## src/rtl/z80_mem_ctrl.sv

```systemverilog
// ---------------------------------------------------------------------------
// z80_mem_ctrl
//
// Memory-side bus responder for a Z80 core. It turns each CPU memory bus
// cycle into exactly one request on a req/ack backing memory. WAIT_L is held
// low until the access completes. Read data is returned through split
// data_out/data_oe ports. Refresh cycles and I/O cycles (MREQ_L high) are
// ignored.
//
// Parameters
//   WAIT_STATES  minimum cycles spent in REQ+STRETCH per access
//   TIMEOUT      REQ cycles without mem_ack before the access is aborted
//
// Ports
//   clk, rst                     clock, synchronous active-high reset
//   addr_in, data_in             CPU address / write data (sampled at start)
//   MREQ_L, RD_L, WR_L, RFSH_L   CPU strobes, active low
//   WAIT_L                       low stretches the CPU bus cycle
//   data_out, data_oe            read data toward the CPU and its bus enable
//   mem_req, mem_we              backing memory request, 1 = write
//   mem_addr, mem_wdata          latched address / write data
//   mem_ack, mem_rdata           memory completion and same-cycle read data
//   err                          one-cycle pulse on timeout or protocol error
// ---------------------------------------------------------------------------
module z80_mem_ctrl #(
    parameter int WAIT_STATES = 1,
    parameter int TIMEOUT     = 16
) (
    input  logic        clk,
    input  logic        rst,
    input  logic [15:0] addr_in,
    input  logic [7:0]  data_in,
    input  logic        MREQ_L,
    input  logic        RD_L,
    input  logic        WR_L,
    input  logic        RFSH_L,
    output logic        WAIT_L,
    output logic [7:0]  data_out,
    output logic        data_oe,
    output logic        mem_req,
    output logic        mem_we,
    output logic [15:0] mem_addr,
    output logic [7:0]  mem_wdata,
    input  logic        mem_ack,
    input  logic [7:0]  mem_rdata,
    output logic        err
);

    localparam int CNT_W = $clog2(TIMEOUT + 1);

    typedef enum logic [1:0] {
        IDLE,
        REQ,
        STRETCH,
        DONE
    } state_t;

    state_t             state_q, state_d;
    logic [CNT_W-1:0]   cnt_q, cnt_d;
    logic               mem_we_q, mem_we_d;
    logic [15:0]        mem_addr_q, mem_addr_d;
    logic [7:0]         mem_wdata_q, mem_wdata_d;
    logic [7:0]         rdata_q, rdata_d;
    logic               err_q, err_d;
    logic               data_oe_q, data_oe_d;

    logic               start;
    logic               proto_err;
    logic               strobes_idle;
    logic [CNT_W-1:0]   cnt_inc;
    logic               ws_met;
    logic               timeout_hit;

    // A valid memory cycle has exactly one of RD_L/WR_L low; both low is a
    // protocol error. Refresh cycles never qualify.
    assign start        = !MREQ_L && RFSH_L && (RD_L != WR_L);
    assign proto_err    = !MREQ_L && RFSH_L && !RD_L && !WR_L;
    assign strobes_idle = MREQ_L || (RD_L && WR_L);

    // cnt counts REQ+STRETCH cycles already spent; cnt_inc includes the
    // current one, which is what the exit tests need.
    assign cnt_inc     = cnt_q + CNT_W'(1);
    assign ws_met      = cnt_inc >= CNT_W'(WAIT_STATES);
    assign timeout_hit = cnt_inc == CNT_W'(TIMEOUT);

    always_comb begin
        state_d     = state_q;
        cnt_d       = cnt_q;
        mem_we_d    = mem_we_q;
        mem_addr_d  = mem_addr_q;
        mem_wdata_d = mem_wdata_q;
        rdata_d     = rdata_q;
        err_d       = 1'b0;

        case (state_q)
            IDLE: begin
                if (start) begin
                    mem_addr_d  = addr_in;
                    mem_we_d    = !WR_L;
                    mem_wdata_d = data_in;
                    cnt_d       = '0;
                    state_d     = REQ;
                end else if (proto_err) begin
                    err_d = 1'b1;
                end
            end
            REQ: begin
                cnt_d = cnt_inc;
                // An ack in the last allowed cycle wins over the timeout.
                if (mem_ack) begin
                    if (!mem_we_q) begin
                        rdata_d = mem_rdata;
                    end
                    state_d = ws_met ? DONE : STRETCH;
                end else if (timeout_hit) begin
                    rdata_d = 8'hFF;
                    err_d   = 1'b1;
                    state_d = DONE;
                end
            end
            STRETCH: begin
                cnt_d = cnt_inc;
                if (ws_met) begin
                    state_d = DONE;
                end
            end
            DONE: begin
                // Waiting for the CPU to end its cycle keeps a long strobe
                // from issuing a second request.
                if (strobes_idle) begin
                    state_d = IDLE;
                end
            end
            default: begin
                state_d = IDLE;
            end
        endcase

        data_oe_d = (state_d == DONE) && !mem_we_d;
    end

    always_ff @(posedge clk) begin
        if (rst) begin
            state_q     <= IDLE;
            cnt_q       <= '0;
            mem_we_q    <= 1'b0;
            mem_addr_q  <= 16'h0000;
            mem_wdata_q <= 8'h00;
            rdata_q     <= 8'h00;
            err_q       <= 1'b0;
            data_oe_q   <= 1'b0;
        end else begin
            state_q     <= state_d;
            cnt_q       <= cnt_d;
            mem_we_q    <= mem_we_d;
            mem_addr_q  <= mem_addr_d;
            mem_wdata_q <= mem_wdata_d;
            rdata_q     <= rdata_d;
            err_q       <= err_d;
            data_oe_q   <= data_oe_d;
        end
    end

    // WAIT_L drops in the same cycle the start is seen so the CPU cannot
    // complete the bus cycle before the request is issued. mem_req is gated
    // by rst so an in-flight request is withdrawn without waiting for the edge.
    assign WAIT_L    = !(((state_q == IDLE) && start) || (state_q == REQ) || (state_q == STRETCH));
    assign mem_req   = (state_q == REQ) && !rst;
    assign mem_we    = mem_we_q;
    assign mem_addr  = mem_addr_q;
    assign mem_wdata = mem_wdata_q;
    assign data_out  = rdata_q;
    assign data_oe   = data_oe_q;
    assign err       = err_q;

endmodule

```

## config.mk

```make
export PLATFORM = asap7
export DESIGN_NAME = z80_mem_ctrl
export DESIGN_NICKNAME = d
export VERILOG_FILES = /design/src/rtl/z80_mem_ctrl.sv
export SDC_FILE = /design/constraint.sdc
export NUM_CORES = 1
export LEC_CHECK = 0
export BUFFER_PORTS_ARGS = -buffer_cell BUFx2_ASAP7_75t_R
export CAP_MARGIN = 10
export CORE_MARGIN = 3
export CORE_UTILIZATION = 46
export CORNER = BC
export CTS_BUF_LIST = BUFx4_ASAP7_75t_R BUFx8_ASAP7_75t_R BUFx16f_ASAP7_75t_R
export DETAILED_ROUTE_END_ITERATION = 10
export PLACE_DENSITY = 0.82
export SLEW_MARGIN = 20
export SYNTH_ARGS = -nofsm -noshare
export SYNTH_HDL_FRONTEND = slang
export SYNTH_SLANG_ARGS = --single-unit
```

## constraint.sdc

```tcl
# times in ps, capacitances in fF
create_clock -name clk -period 150 [get_ports clk]
set_input_delay 15 -clock clk [delete_from_list [all_inputs] [get_ports clk]]
set_output_delay 15 -clock clk [all_outputs]
set_load 10 [all_outputs]
```

# Word-level counts from Yosys, hierarchy flattened
# Cells that the tools add are included.
# classes
n_mux	19
reduce_logical	24
addsub	1
n_lt_le_gt_ge	1
eq_ne	8
# ops
operator	n
8-bit two-way mux	3
2-bit two-way mux	5
5-bit case mux with 2 select lines	1
1-bit logical AND	8
2-bit case mux with 4 select lines	1
1-bit two-way mux	7
2-bit == test, second input constant	3
1-bit zero test	6
5-bit by 1-bit adder with 5-bit output, second input constant	1
5-bit == test, second input constant	1
5-bit by 1-bit greater-or-equal comparator with 1-bit output, second input constant	1
5-bit two-way mux	1
2-bit != test, second input constant	2
2-bit AND reduction	2
2-bit nonzero test	2
1-bit logical OR	3
3-bit AND reduction	1
2-bit by 1-bit == test with 1-bit output, second input constant	1
2-bit zero test	1
1-bit case mux with 2 select lines	1
2-bit OR reduction	1
1-bit != test	1
# totals
output_inout_bits	37
in_bits	39
reg_bits	42
wordCells	61

# Depth between registers and ports, before layout
# Gate-level depths: netlist of run 1.
# logic_depth
ltp_word	7
mapped_depth	6
ltp_nobuf	4

# Least setup slack after synthesis of run 1
# Ideal clock, no wire load.
# synth_timing
path_type	register -> register
from	reg state_q[1]
to	reg mem_wdata_q[5], in the netlist mem_wdata[5]
setup_slack_ps	-19.9
setup_ps	10.2
path_stages_with_launch	7
period_less_slack_ps	169.9
n_path_buf	2
t_arrival_ps	159.7
required_time_ps	139.8
cell_sequence	DFFHQNx1 > BUFx6f > NAND2x2 > OR4x2 > BUFx6f > OR2x2 > OA211x2
# synth_between
elab_chain_cells	2
# synth_rtl
element	line	text
from (decl)	58	state_t state_q, state_d;
from (signal assigned)	153	state_q <= state_d;
2-bit zero test	95	case (state_q)
2-bit AND reduction (no source line)	-	
to (signal assigned)	157	mem_wdata_q <= mem_wdata_d;
to (decl)	62	logic [7:0] mem_wdata_q, mem_wdata_d;
# Every way passes these cells.
# A chain may end at the register's enable or synchronous reset.

# Worst setup path after layout of run 1
# layout_timing
from	reg state_q[1]
to	out WAIT_L
# layout_between
elab_chain_cells	5
elab_cells_between_ends	7
cone_classes	2 x eq/ne; 5 x reduce/logical
# layout_rtl
element	line	text
2-bit zero test	167	assign WAIT_L = !(((state_q == IDLE) && start) || (state_q == REQ) || (state_q == STRETCH));
1-bit logical AND	167	
1-bit logical OR	167	
1-bit logical OR (*)	167	
1-bit zero test (*)	167	
to (decl)	37	output logic WAIT_L,
# Mark *: on every way between the ends. The rest lies on a longest branch, timed or not.

==> results of run 1 <==
-- state kept, by name, summed over array words and instances, names as in the netlist --
signal	flops
mem_wdata	8
err	1
mem_we	1
data_oe	1
mem_addr	16
state_q	2
data_out	8
cnt_q	5
-- cell usage after synthesis --
library cell | count | area [sq um]
OA21x2 | 3 | 0.306
BUFx2 | 6 | 0.437
AO31x2 | 1 | 0.233
OR4x1 | 1 | 0.102
OA211x2 | 25 | 2.92
OR3x1 | 8 | 0.700
INVx1 | 53 | 2.32
OR3x4 | 1 | 0.131
DFFHQNx1 | 42 | 12.2
AO21x1 | 7 | 0.612
AOI21x1 | 4 | 0.467
AND3x1 | 2 | 0.175
OAI21x1 | 1 | 0.117
NAND2x1 | 3 | 0.262
AO221x1 | 1 | 0.146
XOR2x2 | 1 | 0.160
OR4x2 | 2 | 0.233
XNOR2x1 | 1 | 0.175
BUFx6f | 3 | 0.437
BUFx4f | 1 | 0.117
AOI221x1 | 8 | 1.63
AOI211x1 | 3 | 0.525
AND4x1 | 1 | 0.102
XNOR2x2 | 1 | 0.160
OR5x1 | 2 | 0.233
BUFx3 | 1 | 0.0875
OR2x4 | 5 | 0.583
AND2x2 | 4 | 0.350
NAND2x2 | 1 | 0.146
NOR2x1 | 4 | 0.350
OR2x2 | 20 | 1.75
-- how the worst max path moves through the flow --
stage	end	slack, ps	cells past startpoint
detailed placement	mem_addr[6]	-15	5
floorplan	data_out[0]	-17	5
global placement	mem_addr[6]	-13	5
global route	WAIT_L	-43	5
finish	WAIT_L	-38	5
CTS	WAIT_L	-38	5
-- logic make-up after synthesis --
kind of cell           share of synthesized area
AO/OA/AOI/OAI                              0.247
XOR/XNOR                                  0.0176
buffers and inverters                      0.120
flip-flops                                 0.434
AND/OR/NAND/NOR                            0.181
-- critical path, delay by kind of cell (launching register included) --
family / cells / cell delay [ps]
buffers and inverters: 3 / 44
AND/OR/NAND/NOR: 1 / 15
XOR/XNOR: 1 / 26
flip-flops: 1 / 42
-- cell usage in the layout (no fill, tap or decap), drive strengths merged, types with 4 or more instances in the layout --
cell	synthesis	layout
DFFHQN	42	42
INV	53	54
OR3	9	9
BUF	11	137
AOI21	4	4
NOR2	4	4
AO21	7	7
AND2	4	4
AOI221	8	8
OA211	25	25
OR2	25	25
NAND2	4	4
-- cell type report --
type | instances | area [sq um]
tap | 56 | 1.63
multi-input combinational | 110 | 12.9
sequential | 42 | 12.3
clock inverter | 1 | 0.0729
timing repair buffer | 130 | 10.9
fill | 279 | 17.5
clock buffer | 7 | 1.15
inverter | 53 | 2.33
-- power by group through the flow --
stage	sequential [mW]	combinational, mW	clock, mW
global placement	0.588	0.678	0
CTS	0.571	0.805	0.358
detailed placement	0.590	0.683	0
global route	0.574	0.841	0.369
finish	0.571	0.814	0.356
floorplan	0.591	0.514	0
-- stage by stage --
| stage | setup TNS, ps | cells | setup slack, ps | area (sq um) | hold slack [ps] |
|---|---|---|---|---|---|
| 2_1_floorplan | -508 | 216 | -17.4 | 28.4 | 21.4 |
| 3_3_place_gp | -366 | 362 | -13.0 | 36.8 | 31.2 |
| 3_5_place_dp | -404 | 362 | -15.1 | 36.8 | 32.2 |
| 4_1_cts | -782 | 397 | -37.9 | 41.0 | 2.76 |
| 5_1_grt | -1168 | 399 | -43.1 | 41.3 | 2.35 |
| 6_report | -983 | 399 | -37.7 | 41.3 | 2.50 |
-- timing repair --
action,CTS,global route
resized for setup,22,4
pin swaps,7,8
setup buffers,7,2
endpoints found under the setup margin,41,43
hold buffers,17,0
gates cloned,3,0
hold endpoints to repair,12,0
-- layer usage --
metal | share of wire | global-route usage | wire length (um)
M5 | 0.14 | 0.0404 | 112
M3 | 0.44 | 0.0923 | 348
M4 | 0.077 | 0.0176 | 61
M2 | 0.34 | 0.0907 | 270
M6 | 0 | 0 | 0
M7 | 0 | 0 | 0
==> impl_metrics.py, run 1 <==
metrics = {
    "power": {
        "ir_drop_uv": 9870,
        "p_total_mw": 1.74,
        "seqPwrFrac": 0.328,
        "static-leakage-power_nw": 28.8,
        "power.switching_mw": 0.644,
        "swShare": 0.370,
        "power.internal_mw": 1.10,
        "power_frac_clock": 0.204,
        "p_per_area_nw_per_um2": 42200,
        "share_comb_of_total_power": 0.468,
    },
    "cts": {
        "clock_sink_count": 42,
        "worst_skew_late_latency_ps": 43,
        "clkTransAtPathRegs_ps": 19,
        "cts_inserted_buffers": 5,
        "clock_tree_from_tritoncts": "built",
        "max-clock-path-buffers": 2,
        "cts_root_buf": "BUFx4",
        "cts_htree_levels": 2,
    },
    "critical_path": {
        "cp_data_arrival_time_ps": 173,
        "critical_path_peak_fanout": 3,
        "crit_path_max_incr_delay_ps": 42,
        "setup.worst_path.end_class": "primary output",
        "worstReg2RegEnd": "mem_wdata[2]",
        "worstPathCellList": "BUFx3 -> BUFx6f -> XNOR2x2 -> AND2x4 -> BUFx12f",
        "start_kind": "flip-flop",
        "critical_path.reg2reg.startpoint": "state_q[1]",
        "reg2reg_setup_slack_ps": -30,
        "worst-endpoint-required_ps": 135,
        "crit_slowest_cell": "DFFHQNx1",
        "r2r_depth": 7,
        "path_class": "reg -> out",
        "timing.critical_path.from": "state_q[1]",
    },
    "run_status": {
        "failed_checks": "negative setup slack",
        "status": "complete, but fails checks",
    },
    "worst_hold_path": {
        "timing.hold.worst.start": "mem_rdata[7]",
        "hold_end": "data_out[7]",
        "min_path_type": "in -> reg",
        "whs_path_depth": 4,
    },
    "floorplanning": {
        "initial_core_util": 0.480,
        "core-area_sq_um": 58.8,
        "chipWidth_um": 13.8,
        "die-height_um": 13.8,
        "die_area_sq_um": 191,
        "rows": 28,
        "ioPinCount": 76,
    },
    "global_routing": {
        "grt_util_all_layers": 0.0490,
        "grt_overflow_total": 0,
        "grt_max_degree": 17,
        "grt_pass1_wl_mm": 1.19,
        "grt_pass1_vias": 2285,
    },
    "detailed_routing": {
        "avgViaCountPerCell": 5.90,
        "drt_drc_violations_left": 0,
        "route.final.wire_length_um": 793,
        "drtIter0Drc": 48,
        "drt.antenna.violating_nets": 0,
        "detail_route.wl_per_cell_um": 1.99,
        "firstDrtPassIters": 4,
        "vias_after_detailed_routing": 2355,
    },
    "synth": {
        "synth.distinct_cells": 31,
        "postSynthNetCount": 255,
        "synth_seq_cells": 42,
        "syn-mean-instance-area_sq_um": 0.131,
        "synth_cell_area_sq_um": 28.2,
        "syn_inst": 216,
        "yosys_warnings": 1,
        "synth.yosys.seq_area_share": 0.434,
    },
    "final_layout": {
        "share_of_layout_cells_above_drive_strength_1": 0.609,
        "synthToLayoutAreaGrowth_pct": 46.3,
        "finish.utilization": 0.702,
        "nets": 381,
        "diodes_inserted": 0,
    },
    "place": {
        "routabilityCongestion": 0.507,
        "place_hpwl_um": 617,
        "place.port_buffers": 75,
    },
    "timing": {
        "setup_ws_ps": -37.7,
        "finalCritPeriodShare": 1.25,
        "final-setup-viol-count": 43,
        "timing_hold_violations_final": 0,
        "fmax_mhz": 5330,
        "worst_slew_pin_slew_ps": 37.5,
        "final.min_clock_period_ps": 188,
        "grt_setup_unrepaired": "yes",
        "fin_max_slew_vios": 0,
        "post_route_skew_ps": 3.35,
        "slew_headroom": 0.883,
    },
    "flow_run": {
        "maxCapViolations": 0,
    },
}
Note: power is estimated with default switching activity, not from simulation.
==> run 2, diff against run 1 <==
Settings changed: CORE_UTILIZATION 46 to 55, PLACE_DENSITY 0.82 to 0.91.
Clock period 150 ps to 240 ps, I/O delays scaled along.
==> run 2 against run 1 <==
The flow now finishes without violations. Cell area down 13%. Via count down 9.8%. First-iteration DRC count up 85%. Critical path type unchanged. Critical endpoint unchanged.
==> impl_metrics.py, run 2 (synthesis results as in run 1) <==
metrics = {
    "run_status": {
        "status": "completed",
    },
    "critical_path": {
        "setup.worst_path.end_class": "primary output",
        "start_kind": "flip-flop",
        "cp_data_arrival_time_ps": 205,
        "timing.critical_path.from": "state_q[1]",
        "critical_path.reg2reg.startpoint": "state_q[0]",
        "critical_path_peak_fanout": 8,
        "worstPathCellList": "BUFx3 -> INVx1 -> OR4x2 -> AND2x2 -> BUFx2",
        "worst-endpoint-required_ps": 216,
        "crit_slowest_cell": "DFFHQNx1",
        "crit_path_max_incr_delay_ps": 46,
        "path_class": "reg -> out",
    },
    "cts": {
        "post_cts_hold_buffer_count": 8,
        "clkTransAtPathRegs_ps": 18,
        "worst_skew_late_latency_ps": 42,
        "post-cts-setup-buffers": 0,
        "cts_inserted_buffers": 5,
        "cts_root_buf": "BUFx4",
        "cts_htree_levels": 2,
        "clock_tree_from_tritoncts": "built",
        "clock_sink_count": 42,
        "max-clock-path-buffers": 2,
        "post_cts.resized_instances": 0,
    },
    "floorplanning": {
        "die-height_um": 13.2,
        "chipWidth_um": 13.2,
        "die_area_sq_um": 173,
        "initial_core_util": 0.586,
        "rows": 25,
        "core-area_sq_um": 48.1,
        "ioPinCount": 76,
    },
    "timing": {
        "final.min_clock_period_ps": 229,
        "finalCritPeriodShare": 0.953,
        "fmax_mhz": 4370,
        "timing_hold_violations_final": 0,
        "grt_setup_unrepaired": "no",
        "post_route_skew_ps": 2.36,
        "hold_ws_ps": 8.65,
        "slew_headroom": 0.807,
        "final-setup-viol-count": 0,
        "fin_setup_tns_ps": 0,
        "fin_max_slew_vios": 0,
        "worst_slew_pin_slew_ps": 61.6,
    },
    "detailed_routing": {
        "detail_route.wl_per_cell_um": 1.99,
        "drt_drc_violations_left": 0,
        "route.final.wire_length_um": 698,
        "vias_after_detailed_routing": 2124,
        "avgViaCountPerCell": 6.07,
        "firstDrtPassIters": 3,
        "drt.antenna.violating_nets": 0,
        "drtIter0Drc": 89,
    },
    "final_layout": {
        "diodes_inserted": 0,
        "nets": 338,
        "max_reg_flops": 16,
        "share_of_layout_cells_above_drive_strength_1": 0.530,
        "synthToLayoutAreaGrowth_pct": 26.8,
        "layout.cells.most_common": "BUFx2",
        "final_area_sq_um": 35.8,
        "top_library_cells_by_usage_in_the_layout_fill_and_taps_aside": "83 x BUFx2, 53 x INVx1, 42 x DFFHQNx1, 25 x OA211x2, 20 x OR2x2",
    },
    "power": {
        "power.internal_mw": 0.534,
        "power_frac_clock": 0.177,
        "power.switching_mw": 0.360,
        "swShare": 0.403,
        "p_per_area_nw_per_um2": 25000,
        "p_total_mw": 0.893,
        "static-leakage-power_nw": 22.6,
        "share_comb_of_total_power": 0.411,
        "ir_drop_uv": 4770,
        "seqPwrFrac": 0.412,
    },
    "place": {
        "place_hpwl_um": 564,
        "place.port_buffers": 75,
        "routabilityCongestion": 0.507,
        "placed_area_sq_um": 34.4,
    },
    "global_routing": {
        "grt_util_all_layers": 0.0480,
        "grt_pass1_wl_mm": 1.06,
        "grt_overflow_total": 0,
        "grt_pass1_vias": 1953,
        "grt_max_degree": 26,
    },
    "worst_hold_path": {
        "timing.hold.worst.start": "mem_rdata[0]",
        "min_path_type": "in -> reg",
    },
    "flow_run": {
        "maxCapViolations": 0,
    },
}
## run 2: routing by layer
layer	track usage	routed length [um]
M7	0	0
M3	0.0747	263
M5	0.0423	91
M2	0.0941	246
M4	0.0290	96
M6	0	0
## run 2: area by class of cell
cell class                 instances  area (sq um)
inverter                          53          2.32
clock inverter                     1        0.0729
timing repair buffer              87          6.40
fill                             237          12.3
tap                               50          1.46
multi-input combinational        110          12.6
clock buffer                       7         0.714
sequential                        42          12.2
## run 2: worst paths after layout
path	end	slack (ps)	cells after the start
setup / recovery	WAIT_L	11	5
hold / removal	data_out[0]	9	4
setup reg to reg	mem_wdata[2]	45	4
hold reg to reg	cnt_q[3]	37	1
## run 2: metrics by stage
| stage | utilization | worst slack (ps) | instances |
|---|---|---|---|
| floorplan | - | 70.1 | 216 |
| global placement | 0.715 | 43.8 | 334 |
| detailed placement | 0.715 | 43.1 | 334 |
| CTS | 0.744 | 10.7 | 350 |
| global route | 0.744 | 5.50 | 350 |
| finish | 0.744 | 11.2 | 350 |
## run 2: power groups by stage
stage               sequential, mW  clock (mW)  combinational (mW)
floorplan                    0.368           0               0.312
global placement             0.378           0               0.364
detailed placement           0.379           0               0.367
CTS                          0.368       0.158               0.370
global route                 0.370       0.166               0.382
finish                       0.368       0.158               0.367
## run 2: worst max-delay path: cells and delay by family (launching register included)
kind          cells  cell delay, ps
simple gates      2              53
buf+inv           3              61
flops             1              46
==> run 3, diff against run 2 <==
Settings changed: CORE_ASPECT_RATIO set to 0.75.
==> run 3 against run 2 <==
Sequential share of layout area rose by 0.31 points. Largest cell class unchanged. Clock skew barely moved. Count of clock-buffer cells in the layout fell by 1. Sequential power barely moved. Critical endpoint unchanged. Fmax fell by 1.7%.
==> impl_metrics.py, run 3 (synthesis results as in run 1) <==
metrics = {
    "detailed_routing": {
        "m3_wirelength_um": 292,
        "route.final.wire_length_um": 690,
        "vias_after_detailed_routing": 2140,
        "drtIter0Drc": 26,
        "wl_m2_um": 228,
        "avgViaCountPerCell": 6.26,
        "drt.antenna.violating_nets": 0,
        "top_signal_layer_used": "M5",
        "m4WireLength_um": 61,
        "firstDrtPassIters": 4,
        "drt_drc_violations_left": 0,
        "detail_route.wl_per_cell_um": 2.02,
    },
    "timing": {
        "fin_setup_tns_ps": 0,
        "setup_ws_ps": 7.18,
        "fin_max_slew_vios": 0,
        "final.min_clock_period_ps": 233,
        "slew_headroom": 0.807,
        "worst_slew_pin_slew_ps": 61.8,
        "finalCritPeriodShare": 0.970,
        "post_route_skew_ps": 2.38,
        "fmax_mhz": 4300,
        "grt_setup_unrepaired": "no",
        "timing_hold_violations_final": 0,
        "final-setup-viol-count": 0,
    },
    "place": {
        "place.port_buffers": 75,
        "routabilityCongestion": 0.561,
        "placement.setup.worst_slack_ps": 41.8,
        "place_hpwl_um": 570,
    },
    "worst_hold_path": {
        "whs_path_depth": 2,
        "min_path_type": "in -> reg",
    },
    "power": {
        "static-leakage-power_nw": 22.5,
        "power.switching_mw": 0.359,
        "power.internal_mw": 0.533,
        "share_comb_of_total_power": 0.410,
        "p_per_area_nw_per_um2": 25100,
        "power_frac_clock": 0.175,
        "seqPwrFrac": 0.415,
        "swShare": 0.403,
        "ir_drop_uv": 8190,
    },
    "cts": {
        "max-clock-path-buffers": 2,
        "worst_skew_late_latency_ps": 42,
        "post-cts-setup-buffers": 0,
        "clock_sink_count": 42,
        "cts_root_buf": "BUFx4",
        "clock_tree_from_tritoncts": "built",
        "clkTransAtPathRegs_ps": 18,
        "cts_htree_levels": 2,
        "cts_inserted_buffers": 5,
    },
    "floorplanning": {
        "core-area_sq_um": 48.8,
        "die_area_sq_um": 174,
        "die-height_um": 12.2,
        "ioPinCount": 76,
        "rows": 22,
        "chipWidth_um": 14.3,
        "initial_core_util": 0.579,
    },
    "final_layout": {
        "share_of_layout_cells_above_drive_strength_1": 0.530,
        "nets": 337,
        "top_library_cells_by_usage_in_the_layout_fill_and_taps_aside": "83 x BUFx2, 53 x INVx1, 41 x DFFHQNx1, 25 x OA211x2, 20 x OR2x2",
        "synthToLayoutAreaGrowth_pct": 25.8,
        "diodes_inserted": 0,
        "max_reg_flops": 16,
        "layout.cells.most_common": "BUFx2",
    },
    "critical_path": {
        "critical_path_depth": 5,
        "worstPathCellList": "BUFx3 -> INVx1 -> OR4x2 -> AND2x2 -> BUFx2",
        "r2r_depth": 4,
        "setup.worst_path.end_class": "primary output",
        "path_class": "reg -> out",
        "crit_slowest_cell": "DFFHQNx2",
        "critical_path_peak_fanout": 5,
        "start_kind": "flip-flop",
        "critical-path-top-delay-family": "buffers and inverters",
        "cp_data_arrival_time_ps": 209,
        "critical_path.n_buffers_inverters": 3,
        "worst-endpoint-required_ps": 216,
        "crit_path_max_incr_delay_ps": 53,
    },
    "global_routing": {
        "grt_pass1_wl_mm": 1.04,
        "grt_pass1_vias": 2042,
        "grt_util_all_layers": 0.0471,
        "grt_max_degree": 26,
        "grt_overflow_total": 0,
    },
    "run_status": {
        "status": "completed",
    },
    "flow_run": {
        "maxCapViolations": 0,
    },
}
## run 3: cell count changes in the layout (fill, tap and decap cells not counted), sizes merged
cell	change
BUF	-2
## run 3: cell type report
type | count | area (sq um)
fill | 249 | 13.3
multi-input combinational | 110 | 12.6
sequential | 42 | 12.3
timing repair buffer | 86 | 6.31
inverter | 53 | 2.32
tap | 44 | 1.28
clock buffer | 6 | 0.685
clock inverter | 1 | 0.0729
## run 3: final timing paths
kind / startpoint / to / slack, ps
setup reg to reg: state_q[0] / mem_wdata[1] / 45
hold / removal: rst / cnt_q[4] / 6
hold reg to reg: cnt_q[3] / cnt_q[3] / 37
setup / recovery: state_q[1] / WAIT_L / 7
## run 3: power by group through the flow
stage                     clock (mW)  sequential [mW]  combinational, mW
final                          0.156            0.370              0.366
after global routing           0.163            0.373              0.380
after CTS                      0.156            0.370              0.369
after detailed placement           0            0.380              0.365
after global placement             0            0.379              0.363
after floorplan                    0            0.368              0.312
## run 3: routing by layer
layer,track usage,up-vias
M7,0,-
M6,0,0
M5,0.0438,0
M4,0.0221,70
M3,0.0835,133
M2,0.0847,1067
M1,-,870
## run 3: through the flow
| stage | util | power, mW | area, sq um | instances | hold WS, ps |
|---|---|---|---|---|---|
| 2_1_floorplan | - | 0.680 | 28.2 | 216 | 30.4 |
| 3_3_place_gp | 0.700 | 0.742 | 34.1 | 327 | 35.8 |
| 3_5_place_dp | 0.700 | 0.746 | 34.1 | 327 | 36.9 |
| 4_1_cts | 0.728 | 0.896 | 35.5 | 342 | 4.73 |
| 5_1_grt | 0.728 | 0.916 | 35.5 | 342 | 5.34 |
| 6_report | 0.728 | 0.892 | 35.5 | 342 | 5.61 |
## run 3: what timing repair did
action / in CTS / in global routing
hold buffers: 8 / 0
gates resized for setup: 0 / 1
endpoints found under the hold margin: 8 / 0
setup endpoints to repair: 0 / 1
